This design was run with modified .lib files in place of the original ASAP7 PDK's. Gate delays, capacitances and power were changed (see the excerpt below), so these are not the results of the original ASAP7. The PDK's .lef, .gds and wire RC files are unchanged.

--- src/rtl/bnn_pkg.sv ---
// bnn_pkg: shared constants and FSM encoding for the BNN layer scheduler.
// Holds the layer geometry (pixel and output counts), bus widths, the
// scheduler state encoding and small per-layer lookup helpers.
package bnn_pkg;

  localparam int K       = 5;
  localparam int KK      = 25;
  localparam int IMG_W0  = 28;
  localparam int IMG_W1  = 12;
  localparam int NPIX0   = 784;
  localparam int NPIX1   = 144;
  localparam int NOUT0   = 576;
  localparam int NOUT1   = 64;
  localparam int PIX_W   = 8;
  localparam int PADDR_W = 10;
  // Two 25-bit kernels sit back to back at addresses 0..49.
  // Reaching address 49 takes six address bits.
  localparam int WADDR_W = 6;
  localparam int CNT_W   = 10;

  typedef enum logic [2:0] {
    ST_IDLE,
    ST_LOAD_W,
    ST_STREAM,
    ST_DRAIN,
    ST_FIN
  } sched_state_t;

  // Number of input pixels streamed for the selected layer.
  function automatic logic [CNT_W-1:0] layer_npix(input logic l);
    return l ? CNT_W'(NPIX1) : CNT_W'(NPIX0);
  endfunction

  // Number of conv output beats a correct run produces for the layer.
  function automatic logic [CNT_W-1:0] layer_nout(input logic l);
    return l ? CNT_W'(NOUT1) : CNT_W'(NOUT0);
  endfunction

endpackage

--- src/rtl/bnn_conv_sched_if.sv ---
// bnn_conv_sched_if: bundle of every scheduler signal except clk/rst.
// Covers the layer-sequencer handshake (start/layer/busy/done/err/res_count),
// the pixel buffer and weight ROM read ports, and the window/conv links.
// master = scheduler side, slave = surrounding environment.
interface bnn_conv_sched_if;
  import bnn_pkg::*;

  logic               start;
  logic               layer;
  logic               busy;
  logic               done;
  logic               err;
  logic [CNT_W-1:0]   res_count;
  logic               pix_rden;
  logic [PADDR_W-1:0] pix_raddr;
  logic [PIX_W-1:0]   pix_rdata;
  logic               w_rden;
  logic [WADDR_W-1:0] w_raddr;
  logic               w_rdata;
  logic               win_start;
  logic [PIX_W-1:0]   win_din;
  logic               win_state;
  logic               conv_start;
  logic               conv_weight_en;
  logic               conv_weight;
  logic               conv_state;
  logic               conv_ovalid;
  logic               conv_done;

  modport master (
    input  start, layer, pix_rdata, w_rdata, conv_ovalid, conv_done,
    output busy, done, err, res_count, pix_rden, pix_raddr, w_rden, w_raddr,
           win_start, win_din, win_state, conv_start, conv_weight_en,
           conv_weight, conv_state
  );

  modport slave (
    output start, layer, pix_rdata, w_rdata, conv_ovalid, conv_done,
    input  busy, done, err, res_count, pix_rden, pix_raddr, w_rden, w_raddr,
           win_start, win_din, win_state, conv_start, conv_weight_en,
           conv_weight, conv_state
  );

endinterface

--- src/rtl/bnn_rd_stream.sv ---
// bnn_rd_stream: generic addressed-read sequencer.
// A pulse on i_go issues i_len reads on consecutive cycles starting at
// i_base (o_rden/o_addr). o_valid marks the cycle each read's data is
// present on a 1-cycle-latency memory; o_last flags the final one.
// Ports: clk, rst (sync, active high), i_go, i_base, i_len,
//        o_rden, o_addr, o_valid, o_last.
module bnn_rd_stream #(
  parameter int AW = 10,
  parameter int LW = 10
) (
  input  logic          clk,
  input  logic          rst,
  input  logic          i_go,
  input  logic [AW-1:0] i_base,
  input  logic [LW-1:0] i_len,
  output logic          o_rden,
  output logic [AW-1:0] o_addr,
  output logic          o_valid,
  output logic          o_last
);

  logic          r_active;
  logic [AW-1:0] r_addr;
  logic [LW-1:0] r_left;
  logic          r_valid;
  logic          r_last;

  // r_left counts reads remaining after the current one, so the read
  // issued while it is zero is the last. valid/last trail rden by one
  // cycle to line up with the memory's registered data.
  always_ff @(posedge clk) begin
    if (rst) begin
      r_active <= 1'b0;
      r_addr   <= '0;
      r_left   <= '0;
      r_valid  <= 1'b0;
      r_last   <= 1'b0;
    end else begin
      r_valid <= r_active;
      r_last  <= r_active && (r_left == '0);
      if (i_go) begin
        r_active <= 1'b1;
        r_addr   <= i_base;
        r_left   <= i_len - LW'(1);
      end else if (r_active) begin
        if (r_left == '0) begin
          r_active <= 1'b0;
        end else begin
          r_addr <= r_addr + AW'(1);
          r_left <= r_left - LW'(1);
        end
      end
    end
  end

  assign o_rden  = r_active;
  assign o_addr  = r_addr;
  assign o_valid = r_valid;
  assign o_last  = r_last;

endmodule

--- src/rtl/bnn_conv_sched.sv ---
// bnn_conv_sched: per-layer scheduler for the BNN window/conv pair.
// Loads the 25-bit kernel of the selected layer into conv, streams the
// layer's input pixels into window, counts conv output beats and reports
// done/err. Ports: clk, rst (sync, active high), bus (master modport of
// bnn_conv_sched_if carrying all handshake, memory and engine signals).
module bnn_conv_sched
  import bnn_pkg::*;
(
  input  logic              clk,
  input  logic              rst,
  bnn_conv_sched_if.master  bus
);

  sched_state_t     r_state;
  logic             r_layer;
  logic             r_busy;
  logic             r_done;
  logic             r_err;
  logic             r_early;
  logic [CNT_W-1:0] r_count;

  logic               w_accept;
  logic [WADDR_W-1:0] w_wBase;
  logic               w_wRden;
  logic [WADDR_W-1:0] w_wAddr;
  logic               w_wValid;
  logic               w_wLast;
  logic               w_pGo;
  logic               w_pRden;
  logic [PADDR_W-1:0] w_pAddr;
  logic               w_pValid;
  logic               w_pLast;
  logic [CNT_W-1:0]   w_countNext;

  // The weight reader starts on the accept edge itself so its first read
  // lines up with busy rising; base comes from the live layer input.
  assign w_accept = (r_state == ST_IDLE) && bus.start;
  assign w_wBase  = bus.layer ? WADDR_W'(KK) : '0;
  assign w_pGo    = (r_state == ST_LOAD_W) && w_wValid && w_wLast;

  bnn_rd_stream #(.AW(WADDR_W), .LW(CNT_W)) u_wRd (
    .clk     (clk),
    .rst     (rst),
    .i_go    (w_accept),
    .i_base  (w_wBase),
    .i_len   (CNT_W'(KK)),
    .o_rden  (w_wRden),
    .o_addr  (w_wAddr),
    .o_valid (w_wValid),
    .o_last  (w_wLast)
  );

  bnn_rd_stream #(.AW(PADDR_W), .LW(CNT_W)) u_pRd (
    .clk     (clk),
    .rst     (rst),
    .i_go    (w_pGo),
    .i_base  ('0),
    .i_len   (layer_npix(r_layer)),
    .o_rden  (w_pRden),
    .o_addr  (w_pAddr),
    .o_valid (w_pValid),
    .o_last  (w_pLast)
  );

  // Saturating output-beat count; only beats seen while busy are counted.
  assign w_countNext = (r_busy && bus.conv_ovalid && (r_count != '1)) ?
                       r_count + CNT_W'(1) : r_count;

  // The count is cleared on accept and otherwise holds its last value
  // so the sequencer can read it after done.
  always_ff @(posedge clk) begin
    if (rst) begin
      r_count <= '0;
    end else if (w_accept) begin
      r_count <= '0;
    end else begin
      r_count <= w_countNext;
    end
  end

  // Layer FSM. A conv_done seen while pixels are still streaming is
  // remembered in r_early: streaming still finishes, DRAIN then falls
  // straight through, and err is forced at completion.
  always_ff @(posedge clk) begin
    if (rst) begin
      r_state <= ST_IDLE;
      r_layer <= 1'b0;
      r_busy  <= 1'b0;
      r_done  <= 1'b0;
      r_err   <= 1'b0;
      r_early <= 1'b0;
    end else begin
      r_done <= 1'b0;
      case (r_state)
        ST_IDLE: begin
          if (bus.start) begin
            r_layer <= bus.layer;
            r_err   <= 1'b0;
            r_early <= 1'b0;
            r_busy  <= 1'b1;
            r_state <= ST_LOAD_W;
          end
        end
        ST_LOAD_W: begin
          if (w_pGo) r_state <= ST_STREAM;
        end
        ST_STREAM: begin
          if (bus.conv_done) r_early <= 1'b1;
          if (w_pValid && w_pLast) r_state <= ST_DRAIN;
        end
        ST_DRAIN: begin
          if (bus.conv_done || r_early) begin
            r_done  <= 1'b1;
            r_err   <= r_early || (w_countNext != layer_nout(r_layer));
            r_state <= ST_FIN;
          end
        end
        ST_FIN: begin
          r_busy  <= 1'b0;
          r_state <= ST_IDLE;
        end
        default: r_state <= ST_IDLE;
      endcase
    end
  end

  assign bus.busy           = r_busy;
  assign bus.done           = r_done;
  assign bus.err            = r_err;
  assign bus.res_count      = r_count;
  assign bus.w_rden         = w_wRden;
  assign bus.w_raddr        = w_wAddr;
  assign bus.conv_weight_en = w_wValid;
  assign bus.conv_weight    = w_wValid & bus.w_rdata;
  assign bus.pix_rden       = w_pRden;
  assign bus.pix_raddr      = w_pAddr;
  // Memory data is already registered; gating keeps win_din quiet between pixels.
  assign bus.win_din        = w_pValid ? bus.pix_rdata : '0;
  assign bus.win_start      = (r_state == ST_STREAM) || (r_state == ST_DRAIN);
  assign bus.conv_start     = (r_state == ST_STREAM) || (r_state == ST_DRAIN);
  assign bus.win_state      = r_layer;
  assign bus.conv_state     = r_layer;

endmodule

--- src/flat_wrapper.sv ---
// flat-port wrapper written by rule: the top's interface ports become plain ports
module bnn_conv_sched_flat import bnn_pkg::*;
  (clk, rst, bus_start, bus_layer, bus_pix_rdata, bus_w_rdata, bus_conv_ovalid, bus_conv_done, bus_busy, bus_done, bus_err, bus_res_count, bus_pix_rden, bus_pix_raddr, bus_w_rden, bus_w_raddr, bus_win_start, bus_win_din, bus_win_state, bus_conv_start, bus_conv_weight_en, bus_conv_weight, bus_conv_state);
  bnn_conv_sched_if bus_i ();
  input  logic clk;
  input  logic rst;
  input wire logic [$bits(bus_i.start)-1:0] bus_start;
  input wire logic [$bits(bus_i.layer)-1:0] bus_layer;
  input wire logic [$bits(bus_i.pix_rdata)-1:0] bus_pix_rdata;
  input wire logic [$bits(bus_i.w_rdata)-1:0] bus_w_rdata;
  input wire logic [$bits(bus_i.conv_ovalid)-1:0] bus_conv_ovalid;
  input wire logic [$bits(bus_i.conv_done)-1:0] bus_conv_done;
  output wire logic [$bits(bus_i.busy)-1:0] bus_busy;
  output wire logic [$bits(bus_i.done)-1:0] bus_done;
  output wire logic [$bits(bus_i.err)-1:0] bus_err;
  output wire logic [$bits(bus_i.res_count)-1:0] bus_res_count;
  output wire logic [$bits(bus_i.pix_rden)-1:0] bus_pix_rden;
  output wire logic [$bits(bus_i.pix_raddr)-1:0] bus_pix_raddr;
  output wire logic [$bits(bus_i.w_rden)-1:0] bus_w_rden;
  output wire logic [$bits(bus_i.w_raddr)-1:0] bus_w_raddr;
  output wire logic [$bits(bus_i.win_start)-1:0] bus_win_start;
  output wire logic [$bits(bus_i.win_din)-1:0] bus_win_din;
  output wire logic [$bits(bus_i.win_state)-1:0] bus_win_state;
  output wire logic [$bits(bus_i.conv_start)-1:0] bus_conv_start;
  output wire logic [$bits(bus_i.conv_weight_en)-1:0] bus_conv_weight_en;
  output wire logic [$bits(bus_i.conv_weight)-1:0] bus_conv_weight;
  output wire logic [$bits(bus_i.conv_state)-1:0] bus_conv_state;
  assign bus_i.start = bus_start;
  assign bus_i.layer = bus_layer;
  assign bus_i.pix_rdata = bus_pix_rdata;
  assign bus_i.w_rdata = bus_w_rdata;
  assign bus_i.conv_ovalid = bus_conv_ovalid;
  assign bus_i.conv_done = bus_conv_done;
  assign bus_busy = bus_i.busy;
  assign bus_done = bus_i.done;
  assign bus_err = bus_i.err;
  assign bus_res_count = bus_i.res_count;
  assign bus_pix_rden = bus_i.pix_rden;
  assign bus_pix_raddr = bus_i.pix_raddr;
  assign bus_w_rden = bus_i.w_rden;
  assign bus_w_raddr = bus_i.w_raddr;
  assign bus_win_start = bus_i.win_start;
  assign bus_win_din = bus_i.win_din;
  assign bus_win_state = bus_i.win_state;
  assign bus_conv_start = bus_i.conv_start;
  assign bus_conv_weight_en = bus_i.conv_weight_en;
  assign bus_conv_weight = bus_i.conv_weight;
  assign bus_conv_state = bus_i.conv_state;
  bnn_conv_sched u_core (.clk(clk), .rst(rst), .bus(bus_i));
endmodule
--- config.mk ---
export PLATFORM = asap7
export DESIGN_NAME = bnn_conv_sched_flat
export DESIGN_NICKNAME = d
export VERILOG_FILES = /design/src/rtl/bnn_pkg.sv /design/src/rtl/bnn_conv_sched_if.sv /design/src/rtl/bnn_rd_stream.sv /design/src/rtl/bnn_conv_sched.sv /design/src/flat_wrapper.sv
export SDC_FILE = /design/constraint.sdc
export NUM_CORES = 1
export LEC_CHECK = 0
export ABC_AREA = 1
export BC_NLDM_LIB_FILES = /design/modified/asap7sc7p5t_AO_RVT_FF_nldm_211120.lib /design/modified/asap7sc7p5t_INVBUF_RVT_FF_nldm_220122.lib /design/modified/asap7sc7p5t_OA_RVT_FF_nldm_211120.lib /design/modified/asap7sc7p5t_SIMPLE_RVT_FF_nldm_211120.lib /design/modified/asap7sc7p5t_SEQ_RVT_FF_nldm_220123.lib
export CAP_MARGIN = 0
export CORE_MARGIN = 1
export CORE_UTILIZATION = 62
export CORNER = BC
export DETAILED_ROUTE_END_ITERATION = 10
export DONT_BUFFER_PORTS = 1
export PLACE_DENSITY_LB_ADDON = 0.25
export SLEW_MARGIN = 20
export SYNTH_ARGS = -nofsm -noshare
export SYNTH_HDL_FRONTEND = slang
export SYNTH_HIERARCHICAL = 1
export SYNTH_MINIMUM_KEEP_SIZE = 0
export SYNTH_SLANG_ARGS = --single-unit
--- constraint.sdc ---
# times in ps, capacitances in fF
create_clock -name clk -period 370 [get_ports clk]
set_input_delay 0 -clock clk [delete_from_list [all_inputs] [get_ports clk]]
set_output_delay 0 -clock clk [all_outputs]
set_load 5 [all_outputs]
--- asap7_excerpts/config.mk ---
# Excerpt of asap7/config.mk
# The design's config.mk overrides what is set with ?=.
export DONT_USE_CELLS          = *x1p*_ASAP7* *xp*_ASAP7*
export DONT_USE_CELLS          += SDF* ICG*
export PLACE_DENSITY ?= 0.60
export MIN_ROUTING_LAYER       ?= M2
export MIN_CLK_ROUTING_LAYER   ?= M4
export MAX_ROUTING_LAYER       ?= M7
--- asap7_excerpts/tech.lef ---
# Excerpt of asap7/lef/asap7_tech_1x_201209.lef
LAYER M1
  TYPE ROUTING ;
  DIRECTION VERTICAL ;
  PITCH 0.036 ;
  WIDTH 0.018 ;
END M1
LAYER M2
  TYPE ROUTING ;
  DIRECTION HORIZONTAL ;
  WIDTH 0.018 ;
  PITCH 0.045 0.036 ;
END M2
LAYER M3
  TYPE ROUTING ;
  DIRECTION VERTICAL ;
  PITCH 0.036 ;
  WIDTH 0.018 ;
END M3
LAYER M4
  TYPE ROUTING ;
  DIRECTION HORIZONTAL ;
  PITCH 0.048 ;
  WIDTH 0.024 ;
END M4
LAYER M5
  TYPE ROUTING ;
  DIRECTION VERTICAL ;
  PITCH 0.048 ;
  WIDTH 0.024 ;
END M5
LAYER M6
  TYPE ROUTING ;
  DIRECTION HORIZONTAL ;
  PITCH 0.064 ;
  WIDTH 0.032 ;
END M6
LAYER M7
  TYPE ROUTING ;
  DIRECTION VERTICAL ;
  PITCH 0.064 ;
  WIDTH 0.032 ;
  TYPE ROUTING ;
  DIRECTION VERTICAL ;
END M7
# Excerpt of asap7/lef/asap7sc7p5t_28_R_1x_220121a.lef
SITE asap7sc7p5t
  CLASS CORE ;
  SIZE 0.054 BY 0.270 ;
END asap7sc7p5t
--- asap7_excerpts/setRC.tcl ---
# Excerpt of asap7/setRC.tcl
# Resistance in kohm and capacitance in fF, per um of wire. Final timing uses extracted values instead.
set_layer_rc -layer M2 -resistance 4.62311E-02 -capacitance 1.84542E-01
set_layer_rc -layer M3 -resistance 3.63251E-02 -capacitance 1.53955E-01
set_layer_rc -layer M4 -resistance 2.03083E-02 -capacitance 1.89434E-01
set_layer_rc -layer M5 -resistance 1.93005E-02 -capacitance 1.71593E-01
set_layer_rc -layer M6 -resistance 1.18619E-02 -capacitance 1.76146E-01
set_layer_rc -layer M7 -resistance 1.25311E-02 -capacitance 1.47030E-01
set_wire_rc -signal -resistance 3.23151E-02 -capacitance 1.73323E-01
set_wire_rc -clock -resistance 5.13971E-02 -capacitance 1.44549E-01
--- asap7_excerpts/modified/cells.lib ---
/* Modified .lib (not the original ASAP7 values) */
/* An excerpt, not the whole library; the values are the modified ones that the flow read. It holds,
   for a selection of cell families, the type with the most instances after synthesis of run 1. Some
   cells of the worst setup path after synthesis of run 1 are included. Some of that path's arcs
   have their delay table, with only the index points near the path's slews and loads. Of an arc's
   conditions, only those that set its delay on the path are kept. The other tables are samples, cut
   to their first index points. All files have the units and conditions of the first. Other cells,
   attributes and tables are omitted. */
/* /design/modified/asap7sc7p5t_AO_RVT_FF_nldm_211120.lib (modified) */
library (asap7sc7p5t_AO_RVT_FF_nldm_211120) {
  delay_model : table_lookup;
  capacitive_load_unit (1,ff);
  leakage_power_unit : "1pW";
  time_unit : "1ps";
  voltage_unit : "1V";
  nom_voltage : 0.77;
  lu_table_template (delay_template_7x7_x1) {
    variable_1 : input_net_transition;
    variable_2 : total_output_net_capacitance;
  }
  power_lut_template (power_template_7x7_x1) {
    variable_1 : input_transition_time;
    variable_2 : total_output_net_capacitance;
  }
  cell (AOI21x1_ASAP7_75t_R) {
    area : 0.11664;
    leakage_power () {
      value : 83.2164;
    }
    pin (Y) {
      direction : output;
      function : "(!A1 * !B) + (!A2 * !B)";
      timing () {
        related_pin : "B";
        timing_sense : negative_unate;
        timing_type : combinational;
        when : "(A1 * !A2)";
        cell_rise (delay_template_7x7_x1) {
          index_1 ("10, 20, 40");
          index_2 ("1.44, 2.88");
          values ( \
            "10.3048, 13.817", \
            "13.0234, 16.8089", \
            "16.7516, 21.7105" \
          );
        }
      }
      internal_power () {
        related_pin : "B";
        when : "(!A1 * !A2)";
        rise_power (power_template_7x7_x1) {
          index_1 ("5, 10");
          index_2 ("0.36, 0.72, 1.44");
          values ( \
            "0.441728, 0.448232, 0.454991", \
            "0.434294, 0.437902, 0.444267" \
          );
        }
      }
    }
    pin (A1) {
      direction : input;
      capacitance : 0.967036;
    }
    pin (A2) {
      direction : input;
      capacitance : 0.850021;
    }
    pin (B) {
      direction : input;
      capacitance : 0.968464;
    }
  }
}
/* /design/modified/asap7sc7p5t_INVBUF_RVT_FF_nldm_220122.lib (modified) */
library (asap7sc7p5t_INVBUF_RVT_FF_nldm_211120) {
  lu_table_template (delay_template_7x7_x1) {
    variable_1 : input_net_transition;
    variable_2 : total_output_net_capacitance;
  }
  cell (BUFx12f_ASAP7_75t_R) {
    area : 0.26244;
    pin (Y) {
      direction : output;
      function : "A";
      timing () {
        related_pin : "A";
        timing_sense : positive_unate;
        timing_type : combinational;
        cell_rise (delay_template_7x7_x1) {
          index_1 ("10, 20");
          index_2 ("11.52, 23.04");
          values ( \
            "16.9628, 20.5604", \
            "19.7736, 23.3864" \
          );
        }
      }
    }
    pin (A) {
      direction : input;
      capacitance : 2.05538;
    }
  }
  cell (BUFx2_ASAP7_75t_R) {
    area : 0.0729;
    leakage_power () {
      value : 56.5361;
    }
    pin (Y) {
      direction : output;
      function : "A";
    }
    pin (A) {
      direction : input;
      capacitance : 0.455863;
    }
  }
  cell (INVx1_ASAP7_75t_R) {
    area : 0.04374;
    leakage_power () {
      value : 22.5052;
    }
    pin (Y) {
      direction : output;
      function : "!A";
      timing () {
        related_pin : "A";
        timing_sense : negative_unate;
        timing_type : combinational;
        cell_fall (delay_template_7x7_x1) {
          index_1 ("20, 40, 80");
          index_2 ("0.72, 1.44, 2.88, 5.76");
          values ( \
            "8.4832, 11.5826, 16.3691, 24.2241", \
            "10.6602, 14.839, 21.3115, 31.0649", \
            "13.231, 18.8385, 27.3839, 40.6147" \
          );
        }
      }
    }
    pin (A) {
      direction : input;
      capacitance : 0.711065;
    }
  }
}
/* /design/modified/asap7sc7p5t_OA_RVT_FF_nldm_211120.lib (modified) */
library (asap7sc7p5t_OA_RVT_FF_nldm_211120) {
  lu_table_template (delay_template_7x7_x1) {
    variable_1 : input_net_transition;
    variable_2 : total_output_net_capacitance;
  }
  cell (OA21x2_ASAP7_75t_R) {
    area : 0.10206;
    leakage_power () {
      value : 124.313;
    }
    pin (Y) {
      direction : output;
      function : "(A1 * B) + (A2 * B)";
      timing () {
        related_pin : "A1";
        timing_sense : positive_unate;
        timing_type : combinational;
        cell_fall (delay_template_7x7_x1) {
          index_1 ("20, 40, 80");
          index_2 ("1.44, 2.88");
          values ( \
            "22.4827, 25.2275", \
            "26.3413, 29.1752", \
            "32.2018, 35.1883" \
          );
        }
      }
    }
    pin (A1) {
      direction : input;
      capacitance : 0.568888;
    }
    pin (A2) {
      direction : input;
      capacitance : 0.596611;
    }
    pin (B) {
      direction : input;
      capacitance : 0.585415;
    }
  }
}
/* /design/modified/asap7sc7p5t_SIMPLE_RVT_FF_nldm_211120.lib (modified) */
library (asap7sc7p5t_SIMPLE_RVT_FF_nldm_250407) {
  lu_table_template (delay_template_7x7) {
    variable_1 : input_net_transition;
    variable_2 : total_output_net_capacitance;
  }
  power_lut_template (power_template_7x7) {
    variable_1 : input_transition_time;
    variable_2 : total_output_net_capacitance;
  }
  cell (AND2x2_ASAP7_75t_R) {
    area : 0.08748;
    cell_leakage_power : 107.84;
    leakage_power () {
      value : 107.84;
    }
    pin (Y) {
      direction : output;
      function : "(A * B)";
    }
    pin (A) {
      direction : input;
      capacitance : 0.441111;
    }
    pin (B) {
      direction : input;
      capacitance : 0.450069;
    }
  }
  cell (AND3x1_ASAP7_75t_R) {
    area : 0.08748;
    pin (Y) {
      direction : output;
      function : "(A * B * C)";
      timing () {
        related_pin : "A";
        timing_sense : positive_unate;
        timing_type : combinational;
        cell_rise (delay_template_7x7) {
          index_1 ("10, 20");
          index_2 ("0.72, 1.44");
          values ( \
            "25.6228, 29.4582", \
            "29.373, 33.2285" \
          );
        }
      }
    }
    pin (A) {
      direction : input;
      capacitance : 0.509591;
    }
    pin (B) {
      direction : input;
      capacitance : 0.477709;
    }
    pin (C) {
      direction : input;
      capacitance : 0.503425;
    }
  }
  cell (NAND2x1_ASAP7_75t_R) {
    area : 0.08748;
    cell_leakage_power : 99.311;
    leakage_power () {
      value : 99.311;
    }
    pin (Y) {
      direction : output;
      function : "(!A) + (!B)";
      timing () {
        related_pin : "B";
        timing_sense : negative_unate;
        timing_type : combinational;
        cell_fall (delay_template_7x7) {
          index_1 ("20, 40");
          index_2 ("2.88, 5.76, 11.52");
          values ( \
            "16.0356, 23.1713, 36.6677", \
            "20.173, 29.4276, 43.8436" \
          );
        }
      }
    }
    pin (A) {
      direction : input;
      capacitance : 1.21925;
    }
    pin (B) {
      direction : input;
      capacitance : 1.22102;
    }
  }
  cell (NOR2x1_ASAP7_75t_R) {
    area : 0.08748;
    cell_leakage_power : 46.7904;
    leakage_power () {
      value : 46.7904;
    }
    pin (Y) {
      direction : output;
      function : "(!A * !B)";
      timing () {
        related_pin : "B";
        timing_sense : negative_unate;
        timing_type : combinational;
        cell_fall (delay_template_7x7) {
          index_1 ("5, 10, 20");
          index_2 ("0.72, 1.44, 2.88");
          values ( \
            "5.76459, 7.58798, 11.061", \
            "7.09374, 9.07232, 12.5792", \
            "8.81029, 11.4265, 15.6103" \
          );
        }
      }
      internal_power () {
        related_pin : "B";
        rise_power (power_template_7x7) {
          index_1 ("5, 10, 20");
          index_2 ("0.72, 1.44, 2.88");
          values ( \
            "0.763438, 0.781081, 0.795271", \
            "0.743822, 0.758453, 0.777735", \
            "0.740356, 0.747779, 0.760076" \
          );
        }
      }
    }
    pin (A) {
      direction : input;
      capacitance : 1.13302;
    }
    pin (B) {
      direction : input;
      capacitance : 1.14836;
    }
  }
  cell (OR2x2_ASAP7_75t_R) {
    area : 0.08748;
    cell_leakage_power : 69.4194;
    leakage_power () {
      value : 69.4194;
    }
    pin (Y) {
      direction : output;
      function : "(A) + (B)";
      timing () {
        related_pin : "A";
        timing_sense : positive_unate;
        timing_type : combinational;
        cell_rise (delay_template_7x7) {
          index_1 ("5, 10, 20");
          index_2 ("1.44, 2.88");
          values ( \
            "19.8543, 23.1282", \
            "22.0237, 25.2891", \
            "26.1124, 29.3776" \
          );
        }
      }
    }
    pin (A) {
      direction : input;
      capacitance : 0.614307;
    }
    pin (B) {
      direction : input;
      capacitance : 0.612085;
    }
  }
  cell (TIEHIx1_ASAP7_75t_R) {
    area : 0.04374;
    cell_leakage_power : 1.01187;
    leakage_power () {
      value : 1.01187;
    }
    pin (H) {
      direction : output;
      function : "1";
    }
  }
  cell (XOR2x2_ASAP7_75t_R) {
    area : 0.16038;
    cell_leakage_power : 113.558;
    leakage_power () {
      value : 113.558;
    }
    pin (Y) {
      direction : output;
      function : "(A * !B) + (!A * B)";
      timing () {
        related_pin : "A";
        timing_sense : non_unate;
        timing_type : combinational;
        cell_rise (delay_template_7x7) {
          index_1 ("5, 10");
          index_2 ("1.44, 2.88, 5.76");
          values ( \
            "39.1964, 43.5832, 51.0507", \
            "41.6862, 46.08, 53.546" \
          );
        }
      }
    }
    pin (A) {
      direction : input;
      capacitance : 0.876327;
    }
    pin (B) {
      direction : input;
      capacitance : 0.951931;
    }
  }
}
/* /design/modified/asap7sc7p5t_SEQ_RVT_FF_nldm_220123.lib (modified) */
library (asap7sc7p5t_SEQ_RVT_FF_nldm_220123) {
  lu_table_template (delay_template_7x7) {
    variable_1 : input_net_transition;
    variable_2 : total_output_net_capacitance;
  }
  power_lut_template (passive_power_template_7x1) {
    variable_1 : input_transition_time;
  }
  cell (DFFHQNx1_ASAP7_75t_R) {
    area : 0.2916;
    leakage_power () {
      value : 152.205;
    }
    pin (QN) {
      direction : output;
      function : "IQN";
      timing () {
        related_pin : "CLK";
        timing_sense : non_unate;
        timing_type : rising_edge;
        cell_rise (delay_template_7x7) {
          index_1 ("5, 10");
          index_2 ("1.44, 2.88, 5.76");
          values ( \
            "49.6955, 56.9941, 69.2103", \
            "51.7499, 59.0567, 71.3005" \
          );
        }
      }
    }
    pin (CLK) {
      direction : input;
      capacitance : 0.579431;
      internal_power () {
        when : "(!D * !QN)";
        fall_power (passive_power_template_7x1) {
          index_1 ("5, 10, 20");
          values ( \
            "1.04381, 1.03539, 1.02789" \
          );
        }
      }
    }
    pin (D) {
      direction : input;
      capacitance : 0.689698;
    }
    ff (IQN,IQNN) {
      clocked_on : "CLK";
      next_state : "!D";
    }
  }
}
The following results are with the modified .lib, not the original.
# [Word-level counts from Yosys, hierarchy flattened]
# Index checks and enable logic that the tools add are counted.
[totals] reg_bits=60 in_bits=15 output_inout_bits=45 elab_cells=105
[op_classes] addsub=6 eq_ne=13 mux=33 bitwise=4 n_reduce_logical=31
[ops] cell="$mux 10" n=6
[ops] cell="$sub 10x1->10 const B" n=3
[ops] cell="$add 10x1->10 const B" n=2
[ops] cell="$logic_not 10->1" n=2
[ops] cell="$mux 5" n=4
[ops] cell="$mux 6" n=3
[ops] cell="$mux 3" n=4
[ops] cell="$pmux 3 s4" n=1
[ops] cell="$reduce_and 2->1" n=6
[ops] cell="$mux 1" n=11
[ops] cell="$ne 10x10->1" n=1
[ops] cell="$ne 10x10->1 const B" n=1
[ops] cell="$ne 2x2->1 const B" n=5
[ops] cell="$reduce_bool 2->1" n=5
[ops] cell="$logic_and 1x1->1" n=8
[ops] cell="$mux 8" n=1
[ops] cell="$add 6x1->6 const B" n=1
[ops] cell="$eq 3x2->1 const B" n=2
[ops] cell="$pmux 1 s2" n=3
[ops] cell="$reduce_and 3->1" n=2
[ops] cell="$reduce_or 2->1" n=3
[ops] cell="$ne 2x1->1 const B" n=2
[ops] cell="$reduce_and 4->1" n=1
[ops] cell="$eq 3x1->1 const B" n=1
[ops] cell="other kinds (5)" n=9

# [Longest topological paths before layout]
# Gate-level depths: netlist of run 1.
[depth] depth_word=7 mapped_depth=13

# [Cells and area by module]
# Netlist of run 1, hierarchy kept.
[modules_own_cells] mod="bnn_rd_stream at u_core.u_pRd" n_inst=1 cells_each=200 area_each_um2=24.188 seq_area_each_um2=6.707
[modules_own_cells] mod="bnn_conv_sched" n_inst=1 cells_each=169 area_each_um2=19.887 seq_area_each_um2=5.249
[modules_own_cells] mod="bnn_rd_stream at u_core.u_wRd" n_inst=1 cells_each=147 area_each_um2=18.604 seq_area_each_um2=5.540

# [Worst setup path after synthesis of run 1]
# No wires, ideal clock.
[synth_path] path_type="register to register" from="register u_core.r_state[0]" to="register u_core.u_wRd.r_left[6]" setup_time_ps=20.6 t_arrival_ps=279.8 required_ps=349.4 path_slack_ps=69.6 stages_incl_launch_ff=13 path_buffers=2 period_less_slack_ps=300.4 path_cell_list="DFFHQNx1 > INVx1 > NOR2x1 > AND3x1 > BUFx3 > BUFx12f > NOR2x1 > AOI21x1 > NAND2x1 > AOI211x1 > INVx1 > OA21x2 > AOI21x1"
[synth_via] elab_chain_len=3
[synth_lines] element="start: declaration" line="bnn_conv_sched.sv:14" text="sched_state_t r_state;"
[synth_lines] element="start signal: assignment" line="bnn_conv_sched.sv:86" text="r_state <= ST_IDLE;"
[synth_lines] element="start signal: assignment" line="bnn_conv_sched.sv:101" text="r_state <= ST_LOAD_W;"
[synth_lines] element="start signal: assignment" line="bnn_conv_sched.sv:105" text="if (w_pGo) r_state <= ST_STREAM;"
[synth_lines] element="$logic_not 3->1" line="bnn_conv_sched.sv:37" text="assign w_accept = (r_state == ST_IDLE) && bus.start;"
[synth_lines] element="$logic_and 1x1->1" line="bnn_conv_sched.sv:37"
[synth_lines] element="named net u_core.w_accept" line="bnn_conv_sched.sv:22" text="logic w_accept;"
[synth_lines] element="$reduce_or 2->1 (no source line)"
[synth_lines] element="end signal: assignment" line="bnn_rd_stream.sv:44" text="r_left <= i_len - LW'(1);"
[synth_lines] element="end signal: assignment" line="bnn_rd_stream.sv:50" text="r_left <= r_left - LW'(1);"
[synth_lines] element="end: declaration" line="bnn_rd_stream.sv:24" text="logic [LW-1:0] r_left;"
# The timed path passes the listed nets, and every way through them passes these cells.
# A chain may end at the register's enable or synchronous reset.

# [Worst setup path in the final report of run 1]
[layout_path] from="register u_core.r_state[0]" to="register u_core.u_pRd.r_left[4]"
[layout_via] elab_chain_len=5 word_cells_on_any_way=7
[layout_lines] element="$eq 3x1->1 *" line="bnn_conv_sched.sv:39" text="assign w_pGo = (r_state == ST_LOAD_W) && w_wValid && w_wLast;"
[layout_lines] element="$logic_and 1x1->1 * (2 in series)" line="bnn_conv_sched.sv:39"
[layout_lines] element="named net u_core.w_pGo" line="bnn_conv_sched.sv:28" text="logic w_pGo;"
[layout_lines] element="$ne 2x2->1 (no source line) / $reduce_bool 2->1 (equally long branches)"
[layout_lines] element="$reduce_and 2->1 (no source line)"
[layout_lines] element="end signal: assignment" line="bnn_rd_stream.sv:44"
[layout_lines] element="end signal: assignment" line="bnn_rd_stream.sv:50"
[layout_lines] element="end: declaration" line="bnn_rd_stream.sv:24"
# The timed path passes the listed nets; every way through them passes the cells marked *.

# [The excerpt's cells in the synthesized netlist of run 1]
[synth_cell_usage] cell="INVx1" n=71 total_area_um2=3.106
[synth_cell_usage] cell="NOR2x1" n=64 total_area_um2=5.599
[synth_cell_usage] cell="AOI21x1" n=63 total_area_um2=7.348
[synth_cell_usage] cell="DFFHQNx1" n=60 total_area_um2=17.496
[synth_cell_usage] cell="NAND2x1" n=55 total_area_um2=4.811
[synth_cell_usage] cell="AND2x2" n=23 total_area_um2=2.012
[synth_cell_usage] cell="BUFx2" n=11 total_area_um2=0.802
[synth_cell_usage] cell="AND3x1" n=10 total_area_um2=0.875
[synth_cell_usage] cell="OA21x2" n=9 total_area_um2=0.919
[synth_cell_usage] cell="XOR2x2" n=6 total_area_um2=0.962
[synth_cell_usage] cell="BUFx12f" n=5 total_area_um2=1.312
[synth_cell_usage] cell="OR2x2" n=2 total_area_um2=0.175
[synth_cell_usage] cell="TIEHIx1" n=1 total_area_um2=0.044
[synth_cell_usage] cell="types not in the excerpt (21)" n=136 total_area_um2=17.219
[synth_cell_usage] cell="all cells" n=516 total_area_um2=62.679

# [Cell delays on the worst setup path before layout of run 1]
# No wires, ideal clock.
[synth_path_start] path_type="register to register" launch_clock_arrival_ps=0.0
[synth_path_arcs] cell="DFFHQNx1" pins="CLK->QN" edge_in_out="rise->rise" in_slew_ps=0.0 fanout=3 output_load_fF=2.14 cell_delay_ps=51.2 out_arrival_ps=51.2
[synth_path_arcs] cell="INVx1" pins="A->Y" edge_in_out="rise->fall" in_slew_ps=28.9 fanout=5 output_load_fF=3.36 cell_delay_ps=20.0 out_arrival_ps=71.2
[synth_path_arcs] cell="NOR2x1" pins="B->Y" edge_in_out="fall->rise" in_slew_ps=25.6 fanout=4 output_load_fF=2.07 cell_delay_ps=14.9 out_arrival_ps=86.2
[synth_path_arcs] cell="AND3x1" pins="A->Y" edge_in_out="rise->rise" in_slew_ps=19.7 fanout=1 output_load_fF=0.55 cell_delay_ps=28.3 out_arrival_ps=114.5
[synth_path_arcs] cell="BUFx3" pins="A->Y" edge_in_out="rise->rise" in_slew_ps=13.0 fanout=6 output_load_fF=5.64 cell_delay_ps=20.6 out_arrival_ps=135.1
[synth_path_arcs] cell="BUFx12f" pins="A->Y" edge_in_out="rise->rise" in_slew_ps=16.2 fanout=9 output_load_fF=14.73 cell_delay_ps=19.7 out_arrival_ps=154.8
[synth_path_arcs] cell="NOR2x1" pins="B->Y" edge_in_out="rise->fall" in_slew_ps=13.9 fanout=1 output_load_fF=0.97 cell_delay_ps=8.5 out_arrival_ps=163.3
[synth_path_arcs] cell="AOI21x1" pins="B->Y" edge_in_out="fall->rise" in_slew_ps=15.7 fanout=3 output_load_fF=2.73 cell_delay_ps=15.1 out_arrival_ps=178.5
[synth_path_arcs] cell="NAND2x1" pins="B->Y" edge_in_out="rise->fall" in_slew_ps=21.2 fanout=4 output_load_fF=3.41 cell_delay_ps=17.6 out_arrival_ps=196.1
[synth_path_arcs] cell="AOI211x1" pins="B->Y" edge_in_out="fall->rise" in_slew_ps=24.1 fanout=8 output_load_fF=7.17 cell_delay_ps=36.1 out_arrival_ps=232.2
[synth_path_arcs] cell="INVx1" pins="A->Y" edge_in_out="rise->fall" in_slew_ps=64.0 fanout=2 output_load_fF=1.56 cell_delay_ps=17.9 out_arrival_ps=250.1
[synth_path_arcs] cell="OA21x2" pins="A1->Y" edge_in_out="fall->fall" in_slew_ps=23.3 fanout=1 output_load_fF=0.85 cell_delay_ps=22.0 out_arrival_ps=272.1
[synth_path_arcs] cell="AOI21x1" pins="A2->Y" edge_in_out="fall->rise" in_slew_ps=7.9 fanout=1 output_load_fF=0.69 cell_delay_ps=7.7 out_arrival_ps=279.8
[synth_path_end] t_arrival_ps=279.8 required_ps=349.4 path_slack_ps=69.6

The following results are with the modified .lib, not the original.
==> reports/qor.yml, run 1 <==
synthFlopType: "DFFHQNx1"
setup_viol: 0
ant_nets: 0
ys_types: 34
end_kind: "flip-flop"
diodes: 0
clock-root-buffer: "BUFx2"
wl_per_cell_um: 1.68
drive_gt1_share_pct: 20.6
worstPathRequired_ps: 408
sw_frac_of_total_pct: 34.2
start_util_pct: 64.5
syn_to_final_growth_pct: 6.03
drt_iter0_markers: 37
cts_htree_levels: 3
p_seq_share_pct: 40.7
p_int_uw: 795
die_area_um2: 145
dr.pass1.iters: 3
switchingPower_uw: 413
cp_max_fo: 22
avgSynthCellArea_um2: 0.121
combPwrFrac_pct: 41.2
cts_tree: "done"
ctsResizeCount: 0
synthXorXnorAreaFrac_pct: 2.35
dp_hpwl_um: 799
synth-simple-area-share_pct: 31.4
min_path_type: "in2reg"
synth_fa_ha_area_share_pct: 0
hold_end: "u_core/bus.res_count[3]"
synth_comb_area_leader: "simple AND/OR/NAND/NOR gates"
hold_depth: 7
fin_tns_setup_ps: 0
dr_total_vias: 4085
vias_per_cell: 6.47
grt_max_degree: 46
cts_sinks: 60
path_buf_inv: 2
leakagePower_uw: 0.0394
fmax_mhz: 2880
r2r-start: "u_core/r_state[0]"
r2r_setup_slack_ps: 22
die_x_um: 12.1
period_minus_slack_ps: 348
r2r_cells: 9
synth.area.top_cells: "DFFHQNx1 28%, AOI21x1 12%, NOR2x1 8.9%"
cp_top_family: "simple AND/OR/NAND/NOR gates"
placed_area_um2: 63.8
syn_inst: 516
grt_pass1_vias: 3950
rsz0062_at_grt: "false"
reg2reg_to: "u_core/u_pRd/r_left[4]"
yosys.area.top_type: "DFFHQNx1"
drc: 0
max_stage_delay_ps: 60
cap_violations: 0
peakVddDrop_mv: 5.31
cts_max_path_buffers: 2
path_common_cell: "AND3x1"
place_inst: 600
syn_area_um2: 62.7
track_usage_pct: 9.09
final-hold-violation-count: 0
ys_seq_area_share_pct: 27.9
cts-buffers-inserted: 9
cpMaxStageDelayCell: "DFFHQNx1"
wl_um: 1060
gp_congestion: 0.520
crit_start: "u_core/r_state[0]"
overflow: 0
fin_skew_ps: 4.02
fillerInstances: 519
worst-slew-pin-transition_ps: 156
min_period_over_period_pct: 94.0
relSlewSlack_pct: 51.1
crit_chain: "INVx1, AND3x1, AND3x1, BUFx3, OAI21x1, NOR2x2, NAND2x2, XOR2x1, AOI21x1"
power.density_nw_per_um2: 18200
hp-start: "bus_conv_ovalid"
status: "complete, no violations"
cp.arrival_ps: 385
crit_type: "reg2reg"
power.share.clock_pct: 18.1
placeableCoreArea_um2: 97.1
fp.dieH_um: 12.1
cts.reportedPaths.clkPinSlew_ps: 28
yosys_warnings: 35
clock_latency_ps: 49
stdcell_count: 631
start_kind: "flip-flop"
rows: 36
synth_compound_area_share_pct: 27.6
slew_violations: 0
yosysTopAreaCellShare_pct: 27.9
ys_ff_latch: 60
grt_pass1_wl_um: 1770
synth-async-reset-ratio_pct: 0
port-buffer-count: 0
final_area_um2: 66.5
finish.net_count: 570
boundaryPins: 60
hold_slack_ps: 2.84
## Yosys cell counts (2+ instances only)
master,number
NOR2x2,13
AOI211x1,18
DFFHQNx1,60
OR2x2,2
NAND2x1,55
NOR2x1,64
XOR2x1,2
BUFx6f,2
BUFx3,5
OA21x2,9
AND3x1,10
BUFx12f,5
BUFx2,11
XOR2x2,6
OAI21x1,8
AND2x2,23
INVx8,2
OA211x2,2
AO21x1,37
AOI22x1,10
INVx1,71
INVx2,4
AOI21x1,63
NAND2x2,11
NAND3x1,5
NOR3x1,10
## cell type report
cell class / instances / area, um2 / area share (%)
flip-flops and latches: 60 / 17.5 / 26.3
well taps: 72 / 2.10 / 3.16
repair buffers: 23 / 1.78 / 2.68
clock buffers: 13 / 1.36 / 2.04
tie cells: 30 / 1.31 / 1.97
multi-input cells: 352 / 38.4 / 57.9
inverters: 79 / 3.82 / 5.75
clock inverters: 2 / 0.146 / 0.219
## layer usage
metal | global-route usage [%] | routed length, um | vias up
M3 | 18.9 | 537 | 162
M5 | 2.16 | 20 | 0
M4 | 3.50 | 83 | 27
M1 | - | - | 1697
M2 | 19.4 | 418 | 2199
M7 | 0 | 0 | -
M6 | 0 | 0 | 0
## registers in the layout, summed over array words and instances, names as in the netlist, 3 cells and up
signal and cells:
u_core/u_wRd/o_addr 6, u_core/bus.res_count 10, u_core/u_pRd/o_addr 10, u_core/u_pRd/r_left 10, u_core/u_wRd/r_left 10, u_core/r_state 3
## worst min-delay path: cells and delay by family
family	cells	cell delay [ps]
AO/OA/AOI/OAI	1	10
buffers and inverters	2	20
AND/OR/NAND/NOR	4	40
## cell usage in the layout (no fill, tap or decap), types with 2 or more instances in the layout
cell and count:
XOR2x1 2, NOR3x1 10, OA211x2 2, OA21x2 9, AOI22x1 10, XOR2x2 6
BUFx3 7, BUFx5 2, NAND2x2 11, NAND3x1 5, INVx3 2, TIEHIx1 4
AND3x1 9, BUFx12 2, INVx1 71, AOI211x1 18, TIELOx1 26, OR2x2 2
AOI21x1 63, INVx2 4, BUFx2 25, NOR2x1 64, OAI21x1 8, NOR2x2 13
AND2x2 23, NAND2x1 55, DFFHQNx1 60, INVx8 2, AO21x1 37
## how the worst max path moves through the flow
| stage | depth (start not counted) | to |
|---|---|---|
| detailed placement | 9 | u_core/u_pRd/r_left[4] |
| floorplan | 12 | u_core/u_wRd/r_left[6] |
| global route | 9 | u_core/u_pRd/r_left[4] |
| global placement | 9 | u_core/u_pRd/r_left[4] |
| finish | 9 | u_core/u_pRd/r_left[4] |
| CTS | 9 | u_core/u_pRd/r_left[4] |
## metrics by stage
step	total power, uW	util (%)	setup WS [ps]
final	1210	68.4	22.2
after global routing	1240	68.4	10.4
after CTS	1210	68.4	23.4
after detailed placement	989	65.7	25.1
after global placement	983	65.7	29.7
after floorplan	977	-	69.6
## kinds of logic after synthesis
family	Yosys count
flip-flops	60
buffers and inverters	102
XOR/XNOR	9
other	2
AND/OR/NAND/NOR	196
AO/OA/AOI/OAI	147
## power groups by stage
stage                     Sequential, uW  Clock (uW)  Combinational [uW]
final                                492         219                 498
after global routing                 494         226                 521
after floorplan                      502           0                 475
after detailed placement             507           0                 483
after global placement               506           0                 477
after CTS                            491         218                 499
## what timing repair did
item	CTS	global route
setup endpoints to repair	0	0
hold buffers	16	0
setup buffers	0	0
endpoints found under the hold margin	60	0
(Power assumes the default switching activity.)
==> run 2, diff against run 1 <==
- PLACE_DENSITY: not set -> 0.8
- PLACE_DENSITY_LB_ADDON: 0.25 -> not set
The following results are with the modified .lib, not the original.
==> reports/qor.yml, run 2 (same netlist as run 1, synthesis figures left out) <==
status: "complete, no violations"
use_m2_pct: 19.3  # -0.084 points
fin_skew_ps: 5.03  # +1.01 ps
placeableCoreArea_um2: 97.1  # unchanged
leakagePower_uw: 0.0396  # +0.48%
cts-buffers-inserted: 9  # unchanged
setup_viol: 0  # unchanged
cts_tree: "done"
peakVddDrop_mv: 5.38  # +1.4%
start_kind: "flip-flop"
cts_htree_levels: 3  # unchanged
worst-slew-pin-transition_ps: 154  # -2.55 ps
boundaryPins: 60  # unchanged
cts_max_path_buffers: 2  # unchanged
period_minus_slack_ps: 337  # -10.3 ps
finish.net_count: 573  # +0.53%
r2r-start: "u_core/r_state[0]"
power.density_nw_per_um2: 17800  # -2.2%
wl_um: 1010  # -5.0%
fin_tns_setup_ps: 0  # unchanged
r2r_cells: 9  # unchanged
grt_max_degree: 46  # unchanged
ant_nets: 0  # unchanged
die_x_um: 12.1  # unchanged
dr_total_vias: 4049  # -0.88%
fp.dieH_um: 12.1  # unchanged
drc: 0  # unchanged
syn_to_final_growth_pct: 6.40
crit_type: "reg2reg"
grt_pass1_wl_um: 1730  # -2.2%
clock-root-buffer: "BUFx2"
placed_area_um2: 63.9  # +0.23%
cp_max_fo: 16  # -27%
final-hold-violation-count: 0  # unchanged
die_area_um2: 145  # unchanged
cts.reportedPaths.clkPinSlew_ps: 28  # about the same
fmax_mhz: 2960  # +3.0%
crit_start: "u_core/r_state[0]"
gp_congestion: 0.527  # +1.4%
crit_end: "u_core/u_pRd/r_left[4]"
grt_pass1_vias: 3925  # -0.63%
start_util_pct: 64.5  # unchanged
cp.arrival_ps: 375  # -10 ps
pre_cts_slack_ps: 22.0  # -3.05 ps
worstPathRequired_ps: 408  # about the same
final_cell_mix: "71 x INVx1, 63 x NOR2x1, 63 x AOI21x1"
gr-usage-m3_pct: 17.8  # -1.1 points
post-route-util_pct: 68.7  # +0.24 points
grt-busiest-layer: "M2"
diodes: 0  # unchanged
wl_per_cell_um: 1.59  # -5.6%
vias_per_cell: 6.38  # -1.5%
setup_ws_ps: 32.5  # +10.3 ps
track_usage_pct: 8.83  # -0.25 points
end_kind: "flip-flop"
reg2reg_to: "u_core/u_pRd/r_left[4]"
dr.pass1.iters: 3  # unchanged
port-buffer-count: 0  # unchanged
final_area_um2: 66.7  # +0.35%
slew_violations: 0  # unchanged
min_path_type: "in2reg"
min_period_over_period_pct: 91.2  # -2.8 points
clock_latency_ps: 50  # about the same
use_m4_pct: 3.01  # -0.49 points
r2r_setup_slack_ps: 33  # +10 ps
relSlewSlack_pct: 51.9  # +0.80 points
layout_commonest_cell: "INVx1"
rsz0062_at_grt: "false"
drive_gt1_share_pct: 21.3  # +0.74 points
cts_sinks: 60  # unchanged
cap_violations: 0  # unchanged
rows: 36  # unchanged
dp_hpwl_um: 774  # -3.2%
overflow: 0  # unchanged
drt_iter0_markers: 73  # +97%
-- run 2: cell types whose count changed in the layout (fill, tap and decap cells not counted), sizes merged --
cell,previous run,this run
INV,81,84
BUF,36,37
-- run 2: through the flow --
stage	hold slack (ps)	std cells	total power (uW)
global placement	-4.47	601	985
CTS	0.923	635	1190
floorplan	-6.49	544	977
finish	2.39	635	1190
detailed placement	-2.87	601	990
global route	2.47	635	1220
-- run 2: timing repair --
item,in CTS,in global routing
setup endpoints to repair,0,1
resized for setup,0,1
setup buffers,0,0
hold buffers,18,0
hold endpoints to repair,60,0
-- run 2: worst max-delay path: stages, from the launching register on --
cell and delay (ps):
DFFHQNx1 60, INVx1 25, AND3x1 41, AND3x1 54, BUFx3 40, OAI21x1 21, NOR2x2 17, NAND2x2 19
XOR2x1 36, AOI21x1 10
-- run 2: worst min-delay path by stage --
stage / cells past startpoint / from / endpoint
final: 7 / bus_conv_ovalid / u_core/bus.res_count[3]
after global routing: 3 / bus_start / u_core/bus.busy
after CTS: 7 / bus_conv_ovalid / u_core/bus.res_count[3]
after detailed placement: 1 / rst / u_core/u_pRd/r_left[3]
after global placement: 1 / rst / u_core/u_wRd/o_addr[4]
after floorplan: 1 / rst / u_core/u_pRd/o_valid
-- run 2: final cells by class --
cell class,instances,area [um2]
clock buffer,11,1.01
inverter,79,3.82
clock inverter,5,0.379
multi-input combinational,352,38.5
tie,30,1.31
fill,515,30.4
timing repair buffer,26,2.07
sequential,60,17.5
tap,72,2.10
-- run 2: layer usage --
layer  up-vias  wire (um)
M6           0          0
M1        1705          -
M7           -          0
M2        2152        400
M5           0         23
M4          27         82
M3         165        501
-- run 2: where the power goes --
group | switching (uW) | internal, uW
Combinational | 276 | 225
Sequential | 41.0 | 450
Clock | 103 | 91.2
Total | 420 | 766
==> run 3, diff against run 2 <==
- ABC_AREA: 1 -> not set
- CORE_UTILIZATION: 62 -> 44
- PLACE_DENSITY: 0.8 -> not set
The following results are with the modified .lib, not the original.
==> reports/qor.yml, run 3 <==
status: "complete, no violations"
fin_tns_setup_ps: 0  # unchanged
final-hold-violation-count: 0  # unchanged
gp_congestion: 0.552  # +4.6%
overflow: 0  # unchanged
yosys_warnings: 35  # unchanged
cts_htree_levels: 3  # unchanged
placeableCoreArea_um2: 129  # +33%
ys_ff_latch: 60  # unchanged
hold_end: "u_core/bus.res_count[5]"
path_common_cell: "AND3x2"
cp.arrival_ps: 380  # +4 ps
port-buffer-count: 0  # unchanged
clock-root-buffer: "BUFx4"
start_kind: "flip-flop"
rows: 42  # +17%
diodes: 0  # unchanged
cts_setup_buffers: 0  # unchanged
clock_latency_ps: 52  # +2 ps
hold_depth: 3  # -4
synth.most_common_cell: "DFFHQNx1"
drc: 0  # unchanged
r2r-start: "u_core/r_state[0]"
ys_top_cells_by_count: "60 x DFFHQNx1, 57 x INVx1, 48 x AND2x2"
dr.pass1.iters: 4  # +1
fmax_mhz: 2970  # +0.11%
final_cell_mix: "60 x DFFHQNx1, 57 x INVx1, 48 x AND2x2"
grt_max_degree: 33  # -28%
cts-buffers-inserted: 9  # unchanged
ant_nets: 0  # unchanged
drive_gt1_share_pct: 35.0  # +14 points
path_buf_inv: 2  # unchanged
cap_violations: 0  # unchanged
slew_violations: 0  # unchanged
synth-async-reset-ratio_pct: 0  # unchanged
dp_hpwl_um: 764  # -1.3%
fin_skew_ps: 3.25  # -1.78 ps
grt_pass1_vias: 3595  # -8.4%
power.density_nw_per_um2: 14600  # -18%
fillerInstances: 707  # +37%
end_kind: "flip-flop"
die_area_um2: 181  # +25%
r2r_cells: 9  # unchanged
stdcell_count: 613  # -3.5%
syn_area_um2: 57.7  # -7.9%
track_usage_pct: 7.28  # -1.6 points
finish.net_count: 539  # -5.9%
final_area_um2: 63.2  # -5.2%
drt_iter0_markers: 126  # +73%
yosys.area.top_type: "DFFHQNx1"
yosysTopAreaCellShare_pct: 30.3  # +2.4 points
boundaryPins: 60  # unchanged
reg2reg_to: "u_core/u_wRd/r_left[8]"
cpMaxStageDelayCell: "DFFHQNx1"
fp.dieH_um: 13.5  # +12%
ctsResizeCount: 0  # unchanged
cts_max_path_buffers: 2  # unchanged
placed_area_um2: 59.4  # -7.0%
grt_pass1_wl_um: 1680  # -2.8%
min_period_over_period_pct: 91.1  # -0.10 points
hold_slack_ps: 3.13  # +0.736 ps
cts_sinks: 60  # unchanged
r2r_setup_slack_ps: 33  # about the same
die_x_um: 13.5  # +12%
dr_total_vias: 4094  # +1.1%
cts_tree: "done"
worst-slew-pin-transition_ps: 141  # -12.4 ps
worstPathRequired_ps: 412  # +5 ps
rsz0062_at_grt: "false"
avgSynthCellArea_um2: 0.120  # -1.2%
crit_type: "reg2reg"
vias_per_cell: 6.68  # +4.7%
ys_types: 44  # +29%
leakagePower_uw: 0.0401  # +1.4%
syn_inst: 481  # -6.8%
min_path_type: "in2reg"
setup_ws_ps: 32.9  # +0.378 ps
period_minus_slack_ps: 337  # -0.378 ps
wl_per_cell_um: 1.72  # +8.4%
wl_um: 1050  # +4.7%
cp_top_family: "simple AND/OR/NAND/NOR gates"
relSlewSlack_pct: 55.8  # +3.9 points
max_stage_delay_ps: 53  # -7 ps
syn_to_final_growth_pct: 9.44
peakVddDrop_mv: 3.89  # -28%
setup_viol: 0  # unchanged
layout_commonest_cell: "DFFHQNx1"
start_util_pct: 44.7  # -20 points
place_inst: 578  # -3.8%
ys_seq_area_share_pct: 30.3  # +2.4 points
cp_max_fo: 11  # -5
crit_chain: "BUFx3, AND3x1, AND2x2, INVx2, AND3x2, OA21x2, AND3x2, XNOR2x1, OA211x2"
cts.reportedPaths.clkPinSlew_ps: 20  # -8 ps
hp-start: "bus_conv_ovalid"
synthFlopType: "DFFHQNx1"
pre_cts_slack_ps: 31.1  # +9.12 ps
synth.area.top_cells: "DFFHQNx1 30%, AND2x2 7.3%, OA21x2 5.7%"
crit_start: "u_core/r_state[0]"
[run 3: cell types whose count changed after synthesis, moves of 12 or more]
cell      delta
OA211x2     +13
INVx1       -14
AOI21x1     -49
XNOR2x2     +12
BUFx2       +12
OA21x2      +23
OR3x1       +13
NOR2x2      -13
NOR2x1      -35
AO21x1      -18
NAND2x1     -25
AOI211x1    -13
AND2x2      +25
[run 3: how the worst max path moves through the flow]
stage	cells after the start	end	slack (ps)
2_1_floorplan	11	u_core/u_pRd/r_left[5]	31
3_3_place_gp	9	u_core/u_wRd/r_left[8]	34
3_5_place_dp	9	u_core/u_wRd/r_left[8]	31
4_1_cts	11	u_core/u_wRd/r_left[9]	35
5_1_grt	11	u_core/u_wRd/r_left[9]	24
6_report	9	u_core/u_wRd/r_left[8]	33
[run 3: tightest hold or removal path, delay by kind of cell]
family | cells | cell delay (ps)
and+or+nand+nor | 2 | 51
AOI/OAI and AO/OA | 1 | 22
[run 3: repair_timing]
item                       4_1_cts  5_1_grt
hold buffers                    19        0
setup endpoints to repair        0        0
hold endpoints to repair        55        0
[run 3: layer usage]
layer  wire [um]  vias to the layer above  track usage, %
M1             -                     1652               -
M2           441                     2179            16.8
M3           466                      232            13.1
M4           115                       31            3.22
M5            31                        0            2.76
M6             0                        0               0
M7             0                        -               0
[run 3: power breakdown]
group / internal, uW / leakage, uW / switching (uW)
logic: 111 / 0.0289 / 91.1
clock network: 214 / 0.00136 / 109
registers: 384 / 0.00992 / 16.2
total: 710 / 0.0401 / 216
[run 3: kinds of logic after synthesis]
group	count (synthesis)	share of synthesized area, %
simple gates	197	32.5
buf+inv	96	10.4
flops	60	30.3
xor+xnor	18	5.10
other cells	2	0.152
compound gates	108	21.6
[run 3: per-stage QoR]
stage	power, uW	util (%)
global route	944	48.9
detailed placement	605	46.0
CTS	928	48.9
global placement	605	46.0
floorplan	608	-
finish	926	48.9
[run 3: area by class of cell]
| cell class | count | area [um2] | share of cell area, % |
|---|---|---|---|
| tap | 84 | 2.45 | 3.88 |
| sequential | 60 | 17.5 | 27.7 |
| clock buffer | 12 | 2.03 | 3.21 |
| inverter | 58 | 2.55 | 4.04 |
| multi-input combinational | 323 | 34.2 | 54.1 |
| timing repair buffer | 28 | 2.23 | 3.53 |
| tie | 44 | 1.92 | 3.05 |
| clock inverter | 4 | 0.335 | 0.531 |
